This design was run with modified .lib files in place of the original ASAP7 PDK's. Gate delays, capacitances and power were changed (see the excerpt below), so these are not the results of the original ASAP7. The PDK's .lef, .gds and wire RC files are unchanged.

===== config.mk =====
export PLATFORM = asap7
export DESIGN_NAME = uart_tx_arbiter
export DESIGN_NICKNAME = d
export VERILOG_FILES = /design/src/rtl/uart_tx_arbiter.sv
export SDC_FILE = /design/constraint.sdc
export NUM_CORES = 1
export LEC_CHECK = 0
export BC_NLDM_LIB_FILES = /design/modified/asap7sc7p5t_AO_RVT_FF_nldm_211120.lib /design/modified/asap7sc7p5t_INVBUF_RVT_FF_nldm_220122.lib /design/modified/asap7sc7p5t_OA_RVT_FF_nldm_211120.lib /design/modified/asap7sc7p5t_SIMPLE_RVT_FF_nldm_211120.lib /design/modified/asap7sc7p5t_SEQ_RVT_FF_nldm_220123.lib
export BUFFER_PORTS_ARGS = -buffer_cell BUFx2_ASAP7_75t_R
export CELL_PAD_IN_SITES_DETAIL_PLACEMENT = 1
export CELL_PAD_IN_SITES_GLOBAL_PLACEMENT = 2
export CORE_UTILIZATION = 37
export CORNER = BC
export DETAILED_ROUTE_END_ITERATION = 6
export GPL_TIMING_DRIVEN = 1
export PLACE_DENSITY_LB_ADDON = 0.05
export SYNTH_ARGS = -nofsm -noshare
export SYNTH_HDL_FRONTEND = slang
export SYNTH_SLANG_ARGS = --single-unit

===== constraint.sdc =====
# times in ps, capacitances in fF
create_clock -name clk -period 300 [get_ports clk]
set_input_delay 30 -clock clk [delete_from_list [all_inputs] [get_ports clk]]
set_output_delay 30 -clock clk [all_outputs]
set_load 1 [all_outputs]

===== src/rtl/uart_tx_arbiter.sv =====
// Round-robin arbiter sharing one 8N1 UART transmitter among NREQ byte-stream requesters.
// A grant is held for a whole packet (up to req_last) and revoked if the owner stalls too long.
module uart_tx_arbiter #(
    parameter int unsigned NREQ    = 4,
    parameter int unsigned IDW     = 2,
    parameter int unsigned TIMEOUT = 1048575,
    parameter int unsigned TOW     = 20
) (
    input  logic              clk,
    input  logic              rst,
    input  logic [NREQ-1:0]   req_valid_i,
    input  logic [8*NREQ-1:0] req_data_i,
    input  logic [NREQ-1:0]   req_last_i,
    output logic [NREQ-1:0]   req_ready_o,
    output logic              grant_valid_o,
    output logic [IDW-1:0]    grant_id_o,
    output logic              tx_start_o,
    output logic [7:0]        tx_data_o,
    input  logic              tx_busy_i,
    output logic              timeout_err_o
);

    typedef enum logic [2:0] {StIdle, StHold, StStart, StWaitHi, StWaitLo} state_e;

    state_e         state_q, state_d;
    logic [IDW-1:0] ptr_q, ptr_d;
    logic [IDW-1:0] gid_q, gid_d;
    logic           gvalid_q, gvalid_d;
    logic           start_q, start_d;
    logic           last_q, last_d;
    logic           terr_q, terr_d;
    logic [7:0]     data_q, data_d;
    logic [TOW-1:0] to_cnt_q, to_cnt_d;
    logic [1:0]     retry_q, retry_d;

    logic           arb_found;
    logic [IDW-1:0] arb_pick;
    int unsigned    arb_idx;
    logic [IDW-1:0] ptr_next;
    logic           handshake;

    // First valid requester at or after ptr, wrapping modulo NREQ.
    always_comb begin
        arb_found = 1'b0;
        arb_pick  = '0;
        arb_idx   = 0;
        for (int unsigned k = 0; k < NREQ; k++) begin
            arb_idx = (32'(ptr_q) + k) % NREQ;
            if (!arb_found && req_valid_i[arb_idx]) begin
                arb_found = 1'b1;
                arb_pick  = IDW'(arb_idx);
            end
        end
    end

    assign ptr_next  = IDW'((32'(gid_q) + 1) % NREQ);
    assign handshake = (state_q == StHold) && !tx_busy_i && req_valid_i[gid_q];

    always_ff @(posedge clk or posedge rst) begin
        if (rst) begin
            state_q  <= StIdle;
            ptr_q    <= '0;
            gid_q    <= '0;
            gvalid_q <= 1'b0;
            start_q  <= 1'b0;
            last_q   <= 1'b0;
            terr_q   <= 1'b0;
            data_q   <= 8'h00;
            to_cnt_q <= '0;
            retry_q  <= '0;
        end else begin
            state_q  <= state_d;
            ptr_q    <= ptr_d;
            gid_q    <= gid_d;
            gvalid_q <= gvalid_d;
            start_q  <= start_d;
            last_q   <= last_d;
            terr_q   <= terr_d;
            data_q   <= data_d;
            to_cnt_q <= to_cnt_d;
            retry_q  <= retry_d;
        end
    end

    always_comb begin
        state_d  = state_q;
        ptr_d    = ptr_q;
        gid_d    = gid_q;
        gvalid_d = gvalid_q;
        start_d  = 1'b0;
        last_d   = last_q;
        terr_d   = 1'b0;
        data_d   = data_q;
        to_cnt_d = to_cnt_q;
        retry_d  = retry_q;
        case (state_q)
            StIdle: begin
                if (arb_found) begin
                    gid_d    = arb_pick;
                    gvalid_d = 1'b1;
                    to_cnt_d = '0;
                    state_d  = StHold;
                end
            end
            StHold: begin
                // A handshake in the expiry cycle takes priority over the timeout.
                if (handshake) begin
                    data_d   = req_data_i[8*gid_q +: 8];
                    last_d   = req_last_i[gid_q];
                    start_d  = 1'b1;
                    to_cnt_d = '0;
                    state_d  = StStart;
                end else if (to_cnt_q == TOW'(TIMEOUT - 1)) begin
                    terr_d   = 1'b1;
                    gvalid_d = 1'b0;
                    ptr_d    = ptr_next;
                    state_d  = StIdle;
                end else begin
                    to_cnt_d = to_cnt_q + 1'b1;
                end
            end
            StStart: begin
                retry_d = '0;
                state_d = StWaitHi;
            end
            StWaitHi: begin
                // Busy never rose: the start was lost, so pulse again with the same byte.
                if (tx_busy_i) begin
                    state_d = StWaitLo;
                end else if (retry_q == 2'd3) begin
                    start_d = 1'b1;
                    state_d = StStart;
                end else begin
                    retry_d = retry_q + 2'd1;
                end
            end
            StWaitLo: begin
                if (!tx_busy_i) begin
                    if (last_q) begin
                        gvalid_d = 1'b0;
                        ptr_d    = ptr_next;
                        state_d  = StIdle;
                    end else begin
                        to_cnt_d = '0;
                        state_d  = StHold;
                    end
                end
            end
            default: state_d = StIdle;
        endcase
    end

    always_comb begin
        req_ready_o = '0;
        if (state_q == StHold && !tx_busy_i) begin
            req_ready_o[gid_q] = 1'b1;
        end
    end

    assign grant_valid_o = gvalid_q;
    assign grant_id_o    = gid_q;
    assign tx_start_o    = start_q;
    assign tx_data_o     = data_q;
    assign timeout_err_o = terr_q;

endmodule


===== asap7_excerpts/config.mk =====
# From asap7/config.mk (excerpt)
# A value set with ?= is a default, which the design's own settings replace.
export DONT_USE_CELLS          = *x1p*_ASAP7* *xp*_ASAP7*
export DONT_USE_CELLS          += SDF* ICG*
export PLACE_DENSITY ?= 0.60
export MIN_ROUTING_LAYER       ?= M2
export MIN_CLK_ROUTING_LAYER   ?= M4
export MAX_ROUTING_LAYER       ?= M7

===== asap7_excerpts/tech.lef =====
# From asap7/lef/asap7_tech_1x_201209.lef (excerpt)
LAYER M2
  TYPE ROUTING ;
  DIRECTION HORIZONTAL ;
  WIDTH 0.018 ;
  PITCH 0.045 0.036 ;
END M2
LAYER M3
  TYPE ROUTING ;
  DIRECTION VERTICAL ;
  PITCH 0.036 ;
  WIDTH 0.018 ;
END M3
LAYER M4
  TYPE ROUTING ;
  DIRECTION HORIZONTAL ;
  PITCH 0.048 ;
  WIDTH 0.024 ;
END M4
LAYER M5
  TYPE ROUTING ;
  DIRECTION VERTICAL ;
  PITCH 0.048 ;
  WIDTH 0.024 ;
END M5
LAYER M6
  TYPE ROUTING ;
  DIRECTION HORIZONTAL ;
  PITCH 0.064 ;
  WIDTH 0.032 ;
END M6
LAYER M7
  TYPE ROUTING ;
  DIRECTION VERTICAL ;
  PITCH 0.064 ;
  WIDTH 0.032 ;
  TYPE ROUTING ;
  DIRECTION VERTICAL ;
END M7
# From asap7/lef/asap7sc7p5t_28_R_1x_220121a.lef (excerpt)
SITE asap7sc7p5t
  CLASS CORE ;
  SIZE 0.054 BY 0.270 ;
END asap7sc7p5t

===== asap7_excerpts/setRC.tcl =====
# From asap7/setRC.tcl (excerpt)
# Resistance in kohm and capacitance in fF, per um of wire. Final timing uses extracted values instead.
set_layer_rc -layer M2 -resistance 4.62311E-02 -capacitance 1.84542E-01
set_layer_rc -layer M3 -resistance 3.63251E-02 -capacitance 1.53955E-01
set_layer_rc -layer M4 -resistance 2.03083E-02 -capacitance 1.89434E-01
set_layer_rc -layer M5 -resistance 1.93005E-02 -capacitance 1.71593E-01
set_layer_rc -layer M6 -resistance 1.18619E-02 -capacitance 1.76146E-01
set_layer_rc -layer M7 -resistance 1.25311E-02 -capacitance 1.47030E-01
set_wire_rc -signal -resistance 3.23151E-02 -capacitance 1.73323E-01
set_wire_rc -clock -resistance 5.13971E-02 -capacitance 1.44549E-01

===== asap7_excerpts/modified/cells.lib =====
/* Modified .lib (not the original ASAP7 values) */
/* An excerpt, not the whole library; the values are the modified ones that the flow read. It holds,
   for a selection of cell families, the type with the most total area after synthesis of the first
   run. It also covers part of the worst setup path after synthesis of the first run. Delay tables
   are given for some arcs of that path, cut to the rows and columns near its slews and loads. Where
   several tables fit an arc's edges, the slowest sets its delay; tables that set no delay on this
   path are left out. The other tables are samples, cut to their first index points. All files have
   the units and conditions of the first. Other cells, attributes and tables are omitted. */
/* /design/modified/asap7sc7p5t_AO_RVT_FF_nldm_211120.lib (modified) */
library (asap7sc7p5t_AO_RVT_FF_nldm_211120) {
  delay_model : table_lookup;
  capacitive_load_unit (1,ff);
  leakage_power_unit : "1pW";
  time_unit : "1ps";
  voltage_unit : "1V";
  input_threshold_pct_fall : 50;
  input_threshold_pct_rise : 50;
  nom_voltage : 0.77;
  output_threshold_pct_fall : 50;
  output_threshold_pct_rise : 50;
  slew_lower_threshold_pct_fall : 10;
  slew_lower_threshold_pct_rise : 10;
  slew_upper_threshold_pct_fall : 90;
  slew_upper_threshold_pct_rise : 90;
  lu_table_template (delay_template_7x7_x1) {
    variable_1 : input_net_transition;
    variable_2 : total_output_net_capacitance;
  }
  power_lut_template (power_template_7x7_x1) {
    variable_1 : input_transition_time;
    variable_2 : total_output_net_capacitance;
  }
  cell (AO21x1_ASAP7_75t_R) {
    area : 0.08748;
    leakage_power () {
      value : 118.102;
    }
    pin (Y) {
      direction : output;
      function : "(A1 * A2) + (B)";
      max_capacitance : 46.08;
      internal_power () {
        related_pin : "B";
        when : "(!A1 * !A2)";
        rise_power (power_template_7x7_x1) {
          index_1 ("5, 10, 20");
          index_2 ("0.72, 1.44");
          values ( \
            "0.209266, 0.219111", \
            "0.199218, 0.207319", \
            "0.193334, 0.200678" \
          );
        }
      }
    }
    pin (A1) {
      direction : input;
      capacitance : 0.502206;
    }
    pin (A2) {
      direction : input;
      capacitance : 0.51368;
    }
    pin (B) {
      direction : input;
      capacitance : 0.513915;
    }
  }
  cell (AO32x1_ASAP7_75t_R) {
    area : 0.11664;
    pin (Y) {
      direction : output;
      function : "(A1 * A2 * A3) + (B1 * B2)";
      max_capacitance : 46.08;
      timing () {
        related_pin : "A3";
        timing_sense : positive_unate;
        timing_type : combinational;
        when : "(A1 * A2 * !B1 * !B2)";
        cell_rise (delay_template_7x7_x1) {
          index_1 ("10, 20");
          index_2 ("0.72, 1.44");
          values ( \
            "12.1294, 13.8494", \
            "12.9702, 14.6881" \
          );
        }
      }
    }
    pin (A1) {
      direction : input;
      capacitance : 0.450306;
    }
    pin (A2) {
      direction : input;
      capacitance : 0.380487;
    }
    pin (A3) {
      direction : input;
      capacitance : 0.419133;
    }
    pin (B1) {
      direction : input;
      capacitance : 0.393586;
    }
    pin (B2) {
      direction : input;
      capacitance : 0.358902;
    }
  }
}
/* /design/modified/asap7sc7p5t_INVBUF_RVT_FF_nldm_220122.lib (modified) */
library (asap7sc7p5t_INVBUF_RVT_FF_nldm_211120) {
  lu_table_template (delay_template_7x7_x1) {
    variable_1 : input_net_transition;
    variable_2 : total_output_net_capacitance;
  }
  cell (BUFx2_ASAP7_75t_R) {
    area : 0.0729;
    leakage_power () {
      value : 95.6765;
    }
    pin (Y) {
      direction : output;
      function : "A";
      max_capacitance : 92.16;
    }
    pin (A) {
      direction : input;
      capacitance : 0.490486;
    }
  }
  cell (BUFx3_ASAP7_75t_R) {
    area : 0.08748;
    pin (Y) {
      direction : output;
      function : "A";
      max_capacitance : 92.16;
      timing () {
        related_pin : "A";
        timing_sense : positive_unate;
        timing_type : combinational;
        cell_rise (delay_template_7x7_x1) {
          index_1 ("5, 10, 20");
          index_2 ("1.44, 2.88");
          values ( \
            "7.88739, 9.02408", \
            "8.9269, 10.0488", \
            "10.7613, 11.8966" \
          );
        }
      }
    }
    pin (A) {
      direction : input;
      capacitance : 0.589486;
    }
  }
  cell (INVx1_ASAP7_75t_R) {
    area : 0.04374;
    leakage_power () {
      value : 34.8993;
    }
    pin (Y) {
      direction : output;
      function : "!A";
      max_capacitance : 46.08;
      timing () {
        related_pin : "A";
        timing_sense : negative_unate;
        timing_type : combinational;
        cell_rise (delay_template_7x7_x1) {
          index_1 ("5, 10");
          index_2 ("0.72, 1.44");
          values ( \
            "6.38359, 8.81087", \
            "8.20021, 10.8778" \
          );
        }
      }
    }
    pin (A) {
      direction : input;
      capacitance : 0.806785;
    }
  }
}
/* /design/modified/asap7sc7p5t_OA_RVT_FF_nldm_211120.lib (modified) */
library (asap7sc7p5t_OA_RVT_FF_nldm_211120) {
  lu_table_template (delay_template_7x7_x1) {
    variable_1 : input_net_transition;
    variable_2 : total_output_net_capacitance;
  }
  power_lut_template (power_template_7x7_x1) {
    variable_1 : input_transition_time;
    variable_2 : total_output_net_capacitance;
  }
  cell (OAI21x1_ASAP7_75t_R) {
    area : 0.11664;
    leakage_power () {
      value : 187.728;
    }
    pin (Y) {
      direction : output;
      function : "(!A1 * !A2) + (!B)";
      max_capacitance : 46.08;
      timing () {
        related_pin : "B";
        timing_sense : negative_unate;
        timing_type : combinational;
        when : "(!A1 * A2)";
        cell_rise (delay_template_7x7_x1) {
          index_1 ("5, 10, 20");
          index_2 ("0.72, 1.44");
          values ( \
            "4.5153, 5.54415", \
            "5.77036, 7.0775", \
            "7.50921, 9.28714" \
          );
        }
      }
      internal_power () {
        related_pin : "B";
        when : "(!A1 * A2)";
        rise_power (power_template_7x7_x1) {
          index_1 ("5, 10, 20");
          index_2 ("0.72, 1.44, 2.88");
          values ( \
            "0.484197, 0.49356, 0.506582", \
            "0.472981, 0.47863, 0.490567", \
            "0.473115, 0.477402, 0.481869" \
          );
        }
      }
    }
    pin (A1) {
      direction : input;
      capacitance : 1.04094;
    }
    pin (A2) {
      direction : input;
      capacitance : 0.906293;
    }
    pin (B) {
      direction : input;
      capacitance : 1.15827;
    }
  }
}
/* /design/modified/asap7sc7p5t_SIMPLE_RVT_FF_nldm_211120.lib (modified) */
library (asap7sc7p5t_SIMPLE_RVT_FF_nldm_250407) {
  lu_table_template (delay_template_7x7) {
    variable_1 : input_net_transition;
    variable_2 : total_output_net_capacitance;
  }
  cell (AND2x2_ASAP7_75t_R) {
    area : 0.08748;
    cell_leakage_power : 125.204;
    leakage_power () {
      value : 125.204;
    }
    pin (Y) {
      direction : output;
      function : "(A * B)";
      max_capacitance : 92.16;
      timing () {
        related_pin : "A";
        timing_sense : positive_unate;
        timing_type : combinational;
        cell_rise (delay_template_7x7) {
          index_1 ("5, 10, 20");
          index_2 ("1.44, 2.88");
          values ( \
            "12.9006, 15.1096", \
            "13.7617, 15.9686", \
            "15.2984, 17.517" \
          );
        }
      }
    }
    pin (A) {
      direction : input;
      capacitance : 0.458077;
    }
    pin (B) {
      direction : input;
      capacitance : 0.467379;
    }
  }
  cell (NAND2x1_ASAP7_75t_R) {
    area : 0.08748;
    cell_leakage_power : 105.153;
    leakage_power () {
      value : 105.153;
    }
    pin (Y) {
      direction : output;
      function : "(!A) + (!B)";
      max_capacitance : 46.08;
      timing () {
        related_pin : "A";
        timing_sense : negative_unate;
        timing_type : combinational;
        cell_rise (delay_template_7x7) {
          index_1 ("5, 10");
          index_2 ("0.72, 1.44, 2.88");
          values ( \
            "8.84063, 11.1232, 15.5602", \
            "10.7091, 13.0053, 17.4726" \
          );
        }
      }
    }
    pin (A) {
      direction : input;
      capacitance : 1.31636;
    }
    pin (B) {
      direction : input;
      capacitance : 1.31827;
    }
  }
  cell (NOR2x1_ASAP7_75t_R) {
    area : 0.08748;
    cell_leakage_power : 64.6808;
    leakage_power () {
      value : 64.6808;
    }
    pin (Y) {
      direction : output;
      function : "(!A * !B)";
      max_capacitance : 46.08;
      timing () {
        related_pin : "A";
        timing_sense : negative_unate;
        timing_type : combinational;
        cell_rise (delay_template_7x7) {
          index_1 ("5, 10, 20");
          index_2 ("0.72, 1.44, 2.88");
          values ( \
            "5.90341, 7.54702, 10.7617", \
            "6.96379, 8.65986, 11.8906", \
            "8.3299, 10.3521, 13.942" \
          );
        }
      }
    }
    pin (A) {
      direction : input;
      capacitance : 1.13302;
    }
    pin (B) {
      direction : input;
      capacitance : 1.14836;
    }
  }
  cell (OR2x2_ASAP7_75t_R) {
    area : 0.08748;
    cell_leakage_power : 190.102;
    leakage_power () {
      value : 190.102;
    }
    pin (Y) {
      direction : output;
      function : "(A) + (B)";
      max_capacitance : 92.16;
    }
    pin (A) {
      direction : input;
      capacitance : 0.706166;
    }
    pin (B) {
      direction : input;
      capacitance : 0.703612;
    }
  }
  cell (OR4x2_ASAP7_75t_R) {
    area : 0.11664;
    pin (Y) {
      direction : output;
      function : "(A) + (B) + (C) + (D)";
      max_capacitance : 92.16;
      timing () {
        related_pin : "D";
        timing_sense : positive_unate;
        timing_type : combinational;
        cell_fall (delay_template_7x7) {
          index_1 ("10, 20, 40, 80");
          index_2 ("1.44, 2.88, 5.76, 11.52, 23.04");
          values ( \
            "38.2456, 42.1133, 48.2967, 58.429, 75.9198", \
            "39.976, 43.8418, 50.0296, 60.1696, 77.6789", \
            "43.0847, 46.9489, 53.1427, 63.2989, 80.8038", \
            "47.6106, 51.599, 57.9841, 68.3383, 86.0399" \
          );
        }
      }
    }
    pin (A) {
      direction : input;
      capacitance : 0.808052;
    }
    pin (B) {
      direction : input;
      capacitance : 0.755183;
    }
    pin (C) {
      direction : input;
      capacitance : 0.75237;
    }
    pin (D) {
      direction : input;
      capacitance : 0.774549;
    }
  }
  cell (OR5x1_ASAP7_75t_R) {
    area : 0.11664;
    pin (Y) {
      direction : output;
      function : "(A) + (B) + (C) + (D) + (E)";
      max_capacitance : 46.08;
      timing () {
        related_pin : "E";
        timing_sense : positive_unate;
        timing_type : combinational;
        cell_fall (delay_template_7x7) {
          index_1 ("20, 40");
          index_2 ("0.72, 1.44, 2.88");
          values ( \
            "39.882, 43.6222, 49.7055", \
            "42.6877, 46.4454, 52.5349" \
          );
        }
      }
    }
    pin (A) {
      direction : input;
      capacitance : 0.697828;
    }
    pin (B) {
      direction : input;
      capacitance : 0.642648;
    }
    pin (C) {
      direction : input;
      capacitance : 0.640183;
    }
    pin (D) {
      direction : input;
      capacitance : 0.640682;
    }
    pin (E) {
      direction : input;
      capacitance : 0.690828;
    }
  }
  cell (TIEHIx1_ASAP7_75t_R) {
    area : 0.04374;
    cell_leakage_power : 1.79888;
    leakage_power () {
      value : 1.79888;
    }
    pin (H) {
      direction : output;
      function : "1";
    }
  }
  cell (XOR2x2_ASAP7_75t_R) {
    area : 0.16038;
    cell_leakage_power : 231.848;
    leakage_power () {
      value : 231.848;
    }
    pin (Y) {
      direction : output;
      function : "(A * !B) + (!A * B)";
      max_capacitance : 92.16;
      timing () {
        related_pin : "A";
        timing_sense : non_unate;
        timing_type : combinational;
        cell_rise (delay_template_7x7) {
          index_1 ("5, 10, 20");
          index_2 ("1.44, 2.88");
          values ( \
            "21.5932, 24.0099", \
            "22.9649, 25.3854", \
            "25.3503, 27.7729" \
          );
        }
      }
    }
    pin (A) {
      direction : input;
      capacitance : 0.906202;
    }
    pin (B) {
      direction : input;
      capacitance : 0.984383;
    }
  }
}
/* /design/modified/asap7sc7p5t_SEQ_RVT_FF_nldm_220123.lib (modified) */
library (asap7sc7p5t_SEQ_RVT_FF_nldm_220123) {
  lu_table_template (delay_template_7x7) {
    variable_1 : input_net_transition;
    variable_2 : total_output_net_capacitance;
  }
  power_lut_template (passive_power_template_7x1) {
    variable_1 : input_transition_time;
  }
  cell (DFFASRHQNx1_ASAP7_75t_R) {
    area : 0.37908;
    leakage_power () {
      value : 230.712;
    }
    pin (QN) {
      direction : output;
      function : "IQN";
      max_capacitance : 46.08;
      timing () {
        related_pin : "CLK";
        timing_sense : non_unate;
        timing_type : rising_edge;
        cell_fall (delay_template_7x7) {
          index_1 ("5, 10");
          index_2 ("2.88, 5.76");
          values ( \
            "38.3404, 46.2397", \
            "39.6015, 47.4984" \
          );
        }
      }
    }
    pin (CLK) {
      direction : input;
      capacitance : 0.447805;
      internal_power () {
        when : "(!D * !RESETN * !SETN * !QN)";
        rise_power (passive_power_template_7x1) {
          index_1 ("5, 10");
          values ( \
            "0.464955, 0.458227" \
          );
        }
      }
    }
    pin (D) {
      direction : input;
      capacitance : 0.554852;
    }
    pin (RESETN) {
      direction : input;
      capacitance : 0.714589;
    }
    pin (SETN) {
      direction : input;
      capacitance : 1.03637;
    }
    ff (IQN,IQNN) {
      clear : "!SETN";
      clocked_on : "CLK";
      next_state : "!D";
      preset : "!RESETN";
    }
  }
}

# results with the modified .lib
# [The excerpt's cells in the synthesized netlist of the first run]
[synth_cell_usage] cell_type="DFFASRHQNx1" n=41 total_area_um2=15.542
[synth_cell_usage] cell_type="AO21x1" n=28 total_area_um2=2.449
[synth_cell_usage] cell_type="OAI21x1" n=21 total_area_um2=2.449
[synth_cell_usage] cell_type="INVx1" n=50 total_area_um2=2.187
[synth_cell_usage] cell_type="BUFx2" n=24 total_area_um2=1.750
[synth_cell_usage] cell_type="NAND2x1" n=16 total_area_um2=1.400
[synth_cell_usage] cell_type="OR2x2" n=15 total_area_um2=1.312
[synth_cell_usage] cell_type="NOR2x1" n=12 total_area_um2=1.050
[synth_cell_usage] cell_type="AND2x2" n=11 total_area_um2=0.962
[synth_cell_usage] cell_type="AO32x1" n=5 total_area_um2=0.583
[synth_cell_usage] cell_type="OR4x2" n=4 total_area_um2=0.467
[synth_cell_usage] cell_type="OR5x1" n=4 total_area_um2=0.467
[synth_cell_usage] cell_type="BUFx3" n=4 total_area_um2=0.350
[synth_cell_usage] cell_type="XOR2x2" n=1 total_area_um2=0.160
[synth_cell_usage] cell_type="TIEHIx1" n=1 total_area_um2=0.044
[synth_cell_usage] cell_type="types not in the excerpt (20)" n=100 total_area_um2=12.101
[synth_cell_usage] cell_type="all cells" n=337 total_area_um2=43.273

# [Cell delays on the worst setup path before layout of the first run]
# OpenSTA, ideal clock, no wires.
[synth_launch] path_type="reg2reg" launch_clock_arrival_ps=0.0
[synth_arcs] cell_type="DFFASRHQNx1" arc="CLK->QN" edges="rise->fall" input_transition_ps=0.0 fanout=5 output_load_fF=3.93 arc_delay_ps=40.0 t_out_ps=40.0
[synth_arcs] cell_type="OR4x2" arc="D->Y" edges="fall->fall" input_transition_ps=26.1 fanout=3 output_load_fF=2.72 arc_delay_ps=44.3 t_out_ps=84.3
[synth_arcs] cell_type="OR4x2" arc="D->Y" edges="fall->fall" input_transition_ps=18.4 fanout=9 output_load_fF=7.34 arc_delay_ps=52.5 t_out_ps=136.8
[synth_arcs] cell_type="OR5x1" arc="E->Y" edges="fall->fall" input_transition_ps=32.0 fanout=1 output_load_fF=1.16 arc_delay_ps=43.9 t_out_ps=180.7
[synth_arcs] cell_type="OAI21x1" arc="B->Y" edges="fall->rise" input_transition_ps=16.4 fanout=1 output_load_fF=0.42 arc_delay_ps=6.2 t_out_ps=186.9
[synth_arcs] cell_type="AO32x1" arc="A3->Y" edges="rise->rise" input_transition_ps=12.8 fanout=1 output_load_fF=0.59 arc_delay_ps=12.1 t_out_ps=199.0
[synth_arcs] cell_type="BUFx3" arc="A->Y" edges="rise->rise" input_transition_ps=6.7 fanout=1 output_load_fF=0.55 arc_delay_ps=7.5 t_out_ps=206.5
[synth_path_end] t_arrival_ps=206.5 t_required_ps=288.2 slack_ps=81.7

# results with the modified .lib
==> impl_metrics.py, run 1 <==
metrics = {
    "power": {
        "power_frac_comb_pct": 53.9,
        "leakage_nw": 34.9,
        "vdd_drop_max_mv": 8.44,
        "p_switching_w": 0.000435,
        "internal_power_w": 0.000879,
        "power_density_nw_per_um2": 26000,
        "clockPowerShare_pct": 16.8,
        "swShare_pct": 33.1,
        "seq_power_share_pct": 29.3,
    },
    "yosys": {
        "synth_comb_area_leader": "compound AO/OA/AOI/OAI gates",
        "async_reset_ff_share_pct": 100,
        "synth-adder-area-share_pct": 0,
        "synth_area_leaders": "DFFASRHQNx1 36%, AO21x1 5.7%, OAI21x1 5.7%",
        "yosysWarnings": 1,
        "synthCells": 337,
        "yosysSeqAreaShare_pct": 35.9,
        "yosysTopAreaCell": "DFFASRHQNx1",
        "synth.most_common_cell": "INVx1",
        "synthFlopType": "DFFASRHQNx1",
        "synth_compound_area_share_pct": 29.4,
        "ys_top_cells_by_count": "50 x INVx1, 41 x DFFASRHQNx1, 28 x AO21x1",
        "netlist_area_um2": 43.3,
        "ys_types": 35,
        "synth-xor-area-share_pct": 0.371,
        "synth_top_area_share_pct": 35.9,
        "syn_area_per_cell_um2": 0.128,
        "ys_ff_latch": 41,
        "synth_simple_gate_area_share_pct": 23.3,
    },
    "clocking": {
        "htreeDepth": 2,
        "cts.hold.buffers_added": 0,
        "cts_resized": 0,
        "cts.clk_slew.worst_paths_ps": 11,
        "numCtsBuffers": 5,
        "clkLatencyLatePin_ps": 28,
        "cts_tree": "built",
        "cts_root_buffer": "BUFx4",
        "ctsLongestPathBuffers": 2,
        "cts.sinks": 41,
        "postCtsSetupBuffers": 0,
    },
    "drt": {
        "drc": 0,
        "first_iter_violations": 41,
        "avgViaCountPerCell": 6.57,
        "wirelength_um": 961,
        "firstDrtPassIters": 2,
        "vias": 3265,
        "drtAntennaViolNets": 0,
        "wl_per_cell_um": 1.93,
    },
    "final_layout": {
        "stdcell_count": 497,
        "multiInputGateArea_um2": 23.0,
        "diodes": 0,
        "num-nets-final": 461,
        "area_growth_pct": 16.8,
        "layout-drive-gt1-share_pct": 33.2,
        "seq_area_um2": 15.5,
        "fill_cells": 804,
    },
    "floorplan": {
        "chipHeight_um": 12.8,
        "die_area_um2": 164,
        "core_area_um2": 113,
        "chipWidth_um": 12.8,
        "pin_count": 60,
        "initial_utilization_pct": 38.2,
        "row_count": 39,
    },
    "grt": {
        "overflow": 0,
        "track_usage_pct": 7.40,
        "grt_max_degree": 42,
        "grt_pass1_vias": 3305,
        "grt_pass1_wl_um": 1570,
    },
    "timing": {
        "rsz0062_at_grt": "no",
        "worst_slew_pin_slew_ps": 92.7,
        "slew_headroom_pct": 71.0,
        "fin_worst_skew_ps": 2.25,
        "finalCritPeriodShare_pct": 79.2,
        "setup_viol": 0,
        "fmax_mhz": 4210,
        "whs_ps": 18.8,
        "timing.setup.tns_ps": 0,
        "hold_violations": 0,
        "slew_violations": 0,
        "fin_crit_ps": 238,
    },
    "place": {
        "port_buffers": 59,
        "place_inst": 489,
        "place_congestion": 0.515,
        "hpwl_um": 724,
    },
    "setup_path": {
        "crit_path_start": "state_q[2]",
        "crit_buf_inv": 3,
        "crit_chain": "INVx1 > OR3x1 > OR4x1 > INVx1 > BUFx2",
        "path_class": "flop to output port",
        "cp_slowest_cell": "DFFASRHQNx1",
        "critPathCaptureType": "output port",
        "worstPathMaxFanout": 13,
        "r2r_cells": 5,
        "cp_slowest_stage_delay_ps": 57,
        "rr_startpoint": "to_cnt_q[14]",
        "cp_top_family": "simple AND/OR/NAND/NOR gates",
        "critical_path_depth": 5,
        "cpMostUsedCell": "INVx1",
        "worst_ep_arrival_time_ps": 208,
        "worst_setup_path_start_kind": "flop",
        "required_ps": 270,
    },
    "worst_hold_path": {
        "min_path_type": "input port to flop",
        "hold_depth": 2,
        "min_from": "tx_busy_i",
    },
    "flow_run": {
        "maxCapViolations": 0,
    },
    "run_status": {
        "outcome": "finished clean",
    },
}
registers in the layout, summed over array words and instances (netlist names):
register / cells
retry_q: 2
grant_valid_o: 1
ptr_q: 2
timeout_err_o: 1
tx_data_o: 8
grant_id_o: 2
last_q: 1
state_q: 3
to_cnt_q: 20
tx_start_o: 1
layout by cell type (no fill, tap or decap), types with 2 or more instances in the layout:
master	instances
AND2x2	11
AND3x1	9
AND4x1	8
AND5x1	3
AO211x2	2
AO21x1	28
AO221x1	5
AO32x1	5
AOI211x1	10
AOI21x1	5
BUFx2	59
BUFx3	6
BUFx4	5
BUFx4f	2
DFFASRHQNx1	41
INVx1	50
NAND2x1	16
NOR2x1	12
OA211x2	11
OA21x2	13
OA31x2	2
OAI21x1	21
OR2x2	15
OR3x1	11
OR3x2	3
OR4x1	9
OR4x2	4
OR5x1	4
TIEHIx1	41
routing by layer:
layer / wire length, µm / global-route usage (%) / vias up / share of wire [%]
M1: - / - / 1290 / -
M2: 386 / 16.2 / 1815 / 40
M3: 465 / 14.4 / 127 / 48
M4: 77 / 3.38 / 33 / 8.0
M5: 32 / 2.26 / 0 / 3.3
M6: 0 / 0 / 0 / 0
M7: 0 / 0 / - / 0
final cells by class:
class	count	area share (%)
Multi-Input combinational cell	214	45.4
Sequential cell	41	30.7
Timing Repair Buffer	65	9.54
Tap cell	78	4.50
Inverter	50	4.33
Tie cell	41	3.55
Clock buffer	8	1.93
final timing paths:
check | to | slack [ps]
worst max-delay path | req_ready_o[3] | 62
worst min-delay path | state_q[2] | 19
worst max register to register | to_cnt_q[1] | 67
worst min register to register | grant_valid_o | 30
max in group asynchronous | state_q[0] | 260
min in group asynchronous | tx_data_o[1] | 20
power by group through the flow:
stage	clock network (W)	registers [W]	logic, W
global route	0.000229	0.000389	0.000743
floorplan	0	0.000364	0.000659
global placement	0	0.000388	0.000712
CTS	0.000223	0.000385	0.000714
detailed placement	0	0.000389	0.000713
finish	0.000221	0.000385	0.000708
stage by stage:
stage	total power (W)	util (%)	area, µm²	worst slack [ps]
final	0.00131	44.7	50.6	62.3
after global routing	0.00136	44.7	50.6	54.7
after CTS	0.00132	44.7	50.6	64.5
after detailed placement	0.00110	43.8	49.6	69.1
after global placement	0.00110	43.8	49.6	72.2
after floorplan	0.00102	-	45.0	81.7
kinds of logic after synthesis:
| kind of cell | after synthesis |
|---|---|
| AND/OR/NAND/NOR | 107 |
| AO/OA/AOI/OAI | 106 |
| buffers and inverters | 81 |
| flip-flops | 41 |
| XOR/XNOR | 1 |
| other | 1 |
No activity file was read; power rests on OpenSTA's default activity.
==> run 2, diff against run 1 <==
ABC_AREA = 1   (was not set)
CORE_UTILIZATION = 34   (was 37)
clock period = 200 ps   (was 300 ps; I/O delays follow)
# results with the modified .lib
==> impl_metrics.py, run 2 <==
metrics = {
    "run_status": {
        "outcome": "finished clean",
    },
    "floorplan": {
        "row_count": 43,
        "chipWidth_um": 13.8,
        "initial_utilization_pct": 34.9,
        "pin_count": 60,
        "core_area_um2": 137,
        "die_area_um2": 192,
        "chipHeight_um": 13.8,
    },
    "clocking": {
        "cts_root_buffer": "BUFx4",
        "cts.clk_slew.worst_paths_ps": 11,
        "ctsLongestPathBuffers": 2,
        "cts.sinks": 41,
        "htreeDepth": 2,
        "clkLatencyLatePin_ps": 28,
        "postCtsSetupBuffers": 0,
        "cts_tree": "built",
        "cts.hold.buffers_added": 0,
        "cts_resized": 0,
        "numCtsBuffers": 5,
    },
    "final_layout": {
        "fin_util_pct": 41.0,
        "largest-register": "to_cnt_q",
        "layout-drive-gt1-share_pct": 29.1,
        "final_cell_mix": "59 x BUFx2, 50 x NOR2x1, 41 x INVx1, 41 x DFFASRHQNx1, 41 x TIEHIx1",
        "largest_reg_flops": 20,
        "num-nets-final": 511,
        "diodes": 0,
        "area_growth_pct": 17.4,
        "final_common_cell": "BUFx2",
        "stdcell_count": 554,
        "fill_cells": 902,
    },
    "timing": {
        "fin_crit_ps": 176,
        "worst_slew_pin_slew_ps": 69.8,
        "finalCritPeriodShare_pct": 88.0,
        "rsz0062_at_grt": "no",
        "fmax_mhz": 5680,
        "slew_violations": 0,
        "fin_worst_skew_ps": 1.81,
        "setup_viol": 0,
        "slew_headroom_pct": 78.2,
        "hold_violations": 0,
        "timing.setup.tns_ps": 0,
    },
    "yosys": {
        "ys_ff_latch": 41,
        "synthCells": 371,
        "ys_types": 35,
        "yosysWarnings": 1,
        "netlist_area_um2": 47.7,
        "async_reset_ff_share_pct": 100,
        "synthFlopType": "DFFASRHQNx1",
        "ys_top_cells_by_count": "50 x NOR2x1, 41 x DFFASRHQNx1, 41 x INVx1",
        "yosysSeqAreaShare_pct": 32.6,
        "syn_area_per_cell_um2": 0.129,
        "synth_top_area_share_pct": 32.6,
        "yosysTopAreaCell": "DFFASRHQNx1",
        "synth.most_common_cell": "NOR2x1",
        "synth_area_leaders": "DFFASRHQNx1 33%, AOI21x1 9.8%, NOR2x1 9.2%",
    },
    "power": {
        "swShare_pct": 36.1,
        "internal_power_w": 0.00140,
        "vdd_drop_max_mv": 10.4,
        "leakage_nw": 35.9,
        "power_frac_comb_pct": 61.0,
        "clockPowerShare_pct": 13.0,
        "p_switching_w": 0.000793,
        "power_density_nw_per_um2": 39200,
        "seq_power_share_pct": 26.1,
        "total_power_w": 0.00220,
    },
    "setup_path": {
        "cpMostUsedCell": "NOR2x1",
        "cp_top_family": "simple AND/OR/NAND/NOR gates",
        "crit_path_start": "to_cnt_q[4]",
        "crit_buf_inv": 0,
        "worst_setup_path_start_kind": "flop",
        "rr_startpoint": "to_cnt_q[4]",
        "cp_slowest_cell": "DFFASRHQNx1",
        "worstPathMaxFanout": 14,
        "path_class": "flop to flop",
        "crit_chain": "NOR2x1 > NAND2x1 > NOR2x1 > AND3x1 > NAND2x2 > AOI21x1 > AO21x2",
        "cp_slowest_stage_delay_ps": 42,
        "critPathCaptureType": "flop",
        "required_ps": 226,
        "worst_ep_arrival_time_ps": 202,
    },
    "place": {
        "place_congestion": 0.540,
        "port_buffers": 59,
        "place_inst": 547,
        "hpwl_um": 816,
    },
    "grt": {
        "track_usage_pct": 7.12,
        "grt_max_degree": 42,
        "grt_pass1_vias": 3429,
        "overflow": 0,
        "grt_pass1_wl_um": 1750,
    },
    "drt": {
        "wl_per_cell_um": 1.92,
        "vias": 3528,
        "first_iter_violations": 51,
        "drtAntennaViolNets": 0,
        "drc": 0,
        "firstDrtPassIters": 3,
        "wirelength_um": 1060,
        "avgViaCountPerCell": 6.37,
    },
    "worst_hold_path": {
        "min_path_type": "input port to flop",
        "min_from": "tx_busy_i",
    },
    "flow_run": {
        "maxCapViolations": 0,
    },
}
-- run 2: final timing paths --
| kind | end | slack [ps] | cells past startpoint |
|---|---|---|---|
| min reg2reg | to_cnt_q[5] | 34 | 1 |
| max | to_cnt_q[14] | 24 | 7 |
| max in group asynchronous | ptr_q[0] | 171 | 3 |
| min in group asynchronous | tx_data_o[5] | 8 | 3 |
| min | state_q[2] | 3 | 2 |
| max reg2reg | to_cnt_q[14] | 24 | 7 |
-- run 2: stage by stage --
step	instance area (µm²)	worst slack (ps)	hold slack (ps)
finish	56.1	24.1	3.17
global route	56.1	16.2	1.87
CTS	56.1	23.1	1.91
detailed placement	55.3	26.0	32.9
global placement	55.3	27.1	33.1
floorplan	49.5	36.4	20.4
-- run 2: cells by family after synthesis --
logic type                count (synthesis)  share of synthesized area (%)
buffers and inverters                    72                           9.77
xor gates and xnor gates                  4                           1.34
AOI/OAI and AO/OA                       127                           31.2
and+or+nand+nor                         126                           25.0
other                                     1                         0.0916
DFF                                      41                           32.6
-- run 2: worst register-to-register path, delay by kind of cell (launching register included) --
kind	cells	stage delay, ps
AND/OR/NAND/NOR	5	108
flip-flops	1	42
AO/OA/AOI/OAI	2	24
-- run 2: power by group through the flow --
stage | registers (W) | logic [W] | clock network (W)
final | 0.000572 | 0.00134 | 0.000285
after global routing | 0.000577 | 0.00141 | 0.000300
after CTS | 0.000573 | 0.00136 | 0.000292
after detailed placement | 0.000580 | 0.00135 | 0
after global placement | 0.000580 | 0.00135 | 0
after floorplan | 0.000556 | 0.00122 | 0
-- run 2: cell type report --
type / count / area [µm²] / area share [%]
multi-input combinational: 257 / 27.5 / 49.0
tie: 41 / 1.79 / 3.20
timing repair buffer: 72 / 5.44 / 9.70
inverter: 50 / 2.49 / 4.45
sequential: 41 / 15.5 / 27.7
tap: 86 / 2.51 / 4.47
clock inverter: 1 / 0.0583 / 0.104
clock buffer: 6 / 0.744 / 1.33
-- run 2: layer usage --
layer	track usage (%)	wire length [µm]	vias up
M1	-	-	1389
M7	0	0	-
M3	13.4	489	119
M4	1.60	45	41
M2	17.4	488	1979
M5	2.46	39	0
M6	0	0	0
==> run 3, diff against run 2 <==
RECOVER_POWER = 25   (was not set)
# results with the modified .lib
==> impl_metrics.py, run 3 (synthesis gave the netlist of run 2 again) <==
metrics = {
    "final_layout": {
        "fin_area_um2": 56.0,
        "fill_cells": 903,
        "area_growth_pct": 17.4,
        "diodes": 0,
        "final_cell_mix": "60 x BUFx2, 50 x NOR2x1, 41 x INVx1, 41 x DFFASRHQNx1, 41 x TIEHIx1",
        "layout-drive-gt1-share_pct": 29.1,
        "final_common_cell": "BUFx2",
        "largest-register": "to_cnt_q",
        "largest_reg_flops": 20,
        "num-nets-final": 511,
        "fin_util_pct": 41.0,
    },
    "setup_path": {
        "crit_chain": "NOR2x1 > NAND2x1 > NOR2x1 > AND3x1 > NAND2x2 > AOI21x1 > AO21x2",
        "crit_buf_inv": 0,
        "rr_startpoint": "to_cnt_q[4]",
        "critPathCaptureType": "flop",
        "path_class": "flop to flop",
        "crit_path_start": "to_cnt_q[4]",
        "worstPathMaxFanout": 14,
        "worst_ep_arrival_time_ps": 202,
        "r2r_slack_ps": 24,
        "cp_slowest_cell": "DFFASRHQNx1",
        "r2r_cells": 7,
        "rr_endpoint": "to_cnt_q[14]",
        "cp_top_family": "simple AND/OR/NAND/NOR gates",
        "required_ps": 226,
        "cp_slowest_stage_delay_ps": 42,
        "cpMostUsedCell": "NOR2x1",
        "worst_setup_path_start_kind": "flop",
    },
    "grt": {
        "grt_max_degree": 42,
        "grt_pass1_wl_um": 1750,
        "track_usage_pct": 7.12,
        "overflow": 0,
        "grt_pass1_vias": 3429,
    },
    "clocking": {
        "ctsLongestPathBuffers": 2,
        "cts.clk_slew.worst_paths_ps": 11,
        "numCtsBuffers": 5,
        "cts.sinks": 41,
        "postCtsSetupBuffers": 0,
        "htreeDepth": 2,
        "cts.hold.buffers_added": 0,
        "cts_resized": 0,
        "cts_root_buffer": "BUFx4",
        "cts_tree": "built",
        "clkLatencyLatePin_ps": 28,
    },
    "worst_hold_path": {
        "min_to": "state_q[2]",
        "hold_depth": 2,
        "min_from": "tx_busy_i",
        "min_path_type": "input port to flop",
    },
    "power": {
        "internal_power_w": 0.00140,
        "swShare_pct": 36.1,
        "clockPowerShare_pct": 13.0,
        "leakage_nw": 35.8,
        "power_frac_comb_pct": 61.0,
        "seq_power_share_pct": 26.1,
        "p_switching_w": 0.000793,
        "power_density_nw_per_um2": 39200,
        "vdd_drop_max_mv": 10.4,
        "total_power_w": 0.00220,
    },
    "flow_run": {
        "maxCapViolations": 0,
    },
    "floorplan": {
        "chipWidth_um": 13.8,
        "die_area_um2": 192,
        "row_count": 43,
        "pin_count": 60,
        "initial_utilization_pct": 34.9,
        "core_area_um2": 137,
        "chipHeight_um": 13.8,
    },
    "place": {
        "hpwl_um": 816,
        "placed_area_um2": 55.3,
        "place_congestion": 0.540,
        "port_buffers": 59,
    },
    "timing": {
        "fmax_mhz": 5680,
        "rsz0062_at_grt": "no",
        "timing.setup.tns_ps": 0,
        "fin_worst_skew_ps": 1.81,
        "fin_crit_ps": 176,
        "whs_ps": 3.17,
        "hold_violations": 0,
        "worst_slew_pin_slew_ps": 94.0,
        "setup_viol": 0,
        "slew_headroom_pct": 70.6,
        "slew_violations": 0,
        "finalCritPeriodShare_pct": 88.0,
    },
    "drt": {
        "wl_m2_um": 488,
        "wirelength_um": 1060,
        "drtAntennaViolNets": 0,
        "wl_per_cell_um": 1.92,
        "wl_m4_um": 45,
        "wl_m3_um": 489,
        "avgViaCountPerCell": 6.37,
        "drc": 0,
        "vias": 3528,
        "first_iter_violations": 51,
        "firstDrtPassIters": 3,
    },
    "run_status": {
        "outcome": "finished clean",
    },
}
-- run 3: changes by cell type in the layout (fill, tap and decap cells not counted) --
cell   change
BUFx2      +1
BUFx3      -1
-- run 3: routing by layer --
layer	vias up	part of all wire, %	global-route usage, %
M2	1979	46	17.4
M4	41	4.2	1.60
M1	1389	-	-
M6	0	0	0
M5	0	3.7	2.46
M3	119	46	13.4
M7	-	0	0
-- run 3: worst max path at each step --
stage	end	slack [ps]	depth (start not counted)
2_1_floorplan	to_cnt_q[8]	36	7
3_3_place_gp	to_cnt_q[16]	27	7
3_5_place_dp	to_cnt_q[14]	26	7
4_1_cts	req_ready_o[1]	23	4
5_1_grt	to_cnt_q[15]	16	7
6_report	to_cnt_q[14]	24	7
-- run 3: worst register-to-register path, stage by stage (launching register included) --
cell and delay (ps):
DFFASRHQNx1 42, NOR2x1 19, NAND2x1 22, NOR2x1 13
AND3x1 20, NAND2x2 34, AOI21x1 11, AO21x2 12
-- run 3: area by class of cell --
| class | instances | area [µm²] | area share [%] |
|---|---|---|---|
| multi-input cells | 257 | 27.5 | 49.0 |
| clock inverters | 1 | 0.0583 | 0.104 |
| well taps | 86 | 2.51 | 4.47 |
| clock buffers | 6 | 0.744 | 1.33 |
| tie cells | 41 | 1.79 | 3.20 |
| repair buffers | 72 | 5.42 | 9.68 |
| inverters | 50 | 2.49 | 4.45 |
| flip-flops and latches | 41 | 15.5 | 27.7 |
-- run 3: power by group through the flow --
stage | registers [W] | clock network, W | logic, W
after floorplan | 0.000556 | 0 | 0.00122
after global placement | 0.000580 | 0 | 0.00135
after detailed placement | 0.000580 | 0 | 0.00135
after CTS | 0.000573 | 0.000292 | 0.00136
after global routing | 0.000577 | 0.000300 | 0.00141
final | 0.000572 | 0.000285 | 0.00134
-- run 3: stage by stage --
stage	instances	setup slack (ps)
5_1_grt	554	16.2
3_3_place_gp	547	27.1
2_1_floorplan	411	36.4
4_1_cts	554	23.1
6_report	554	24.1
3_5_place_dp	547	26.0
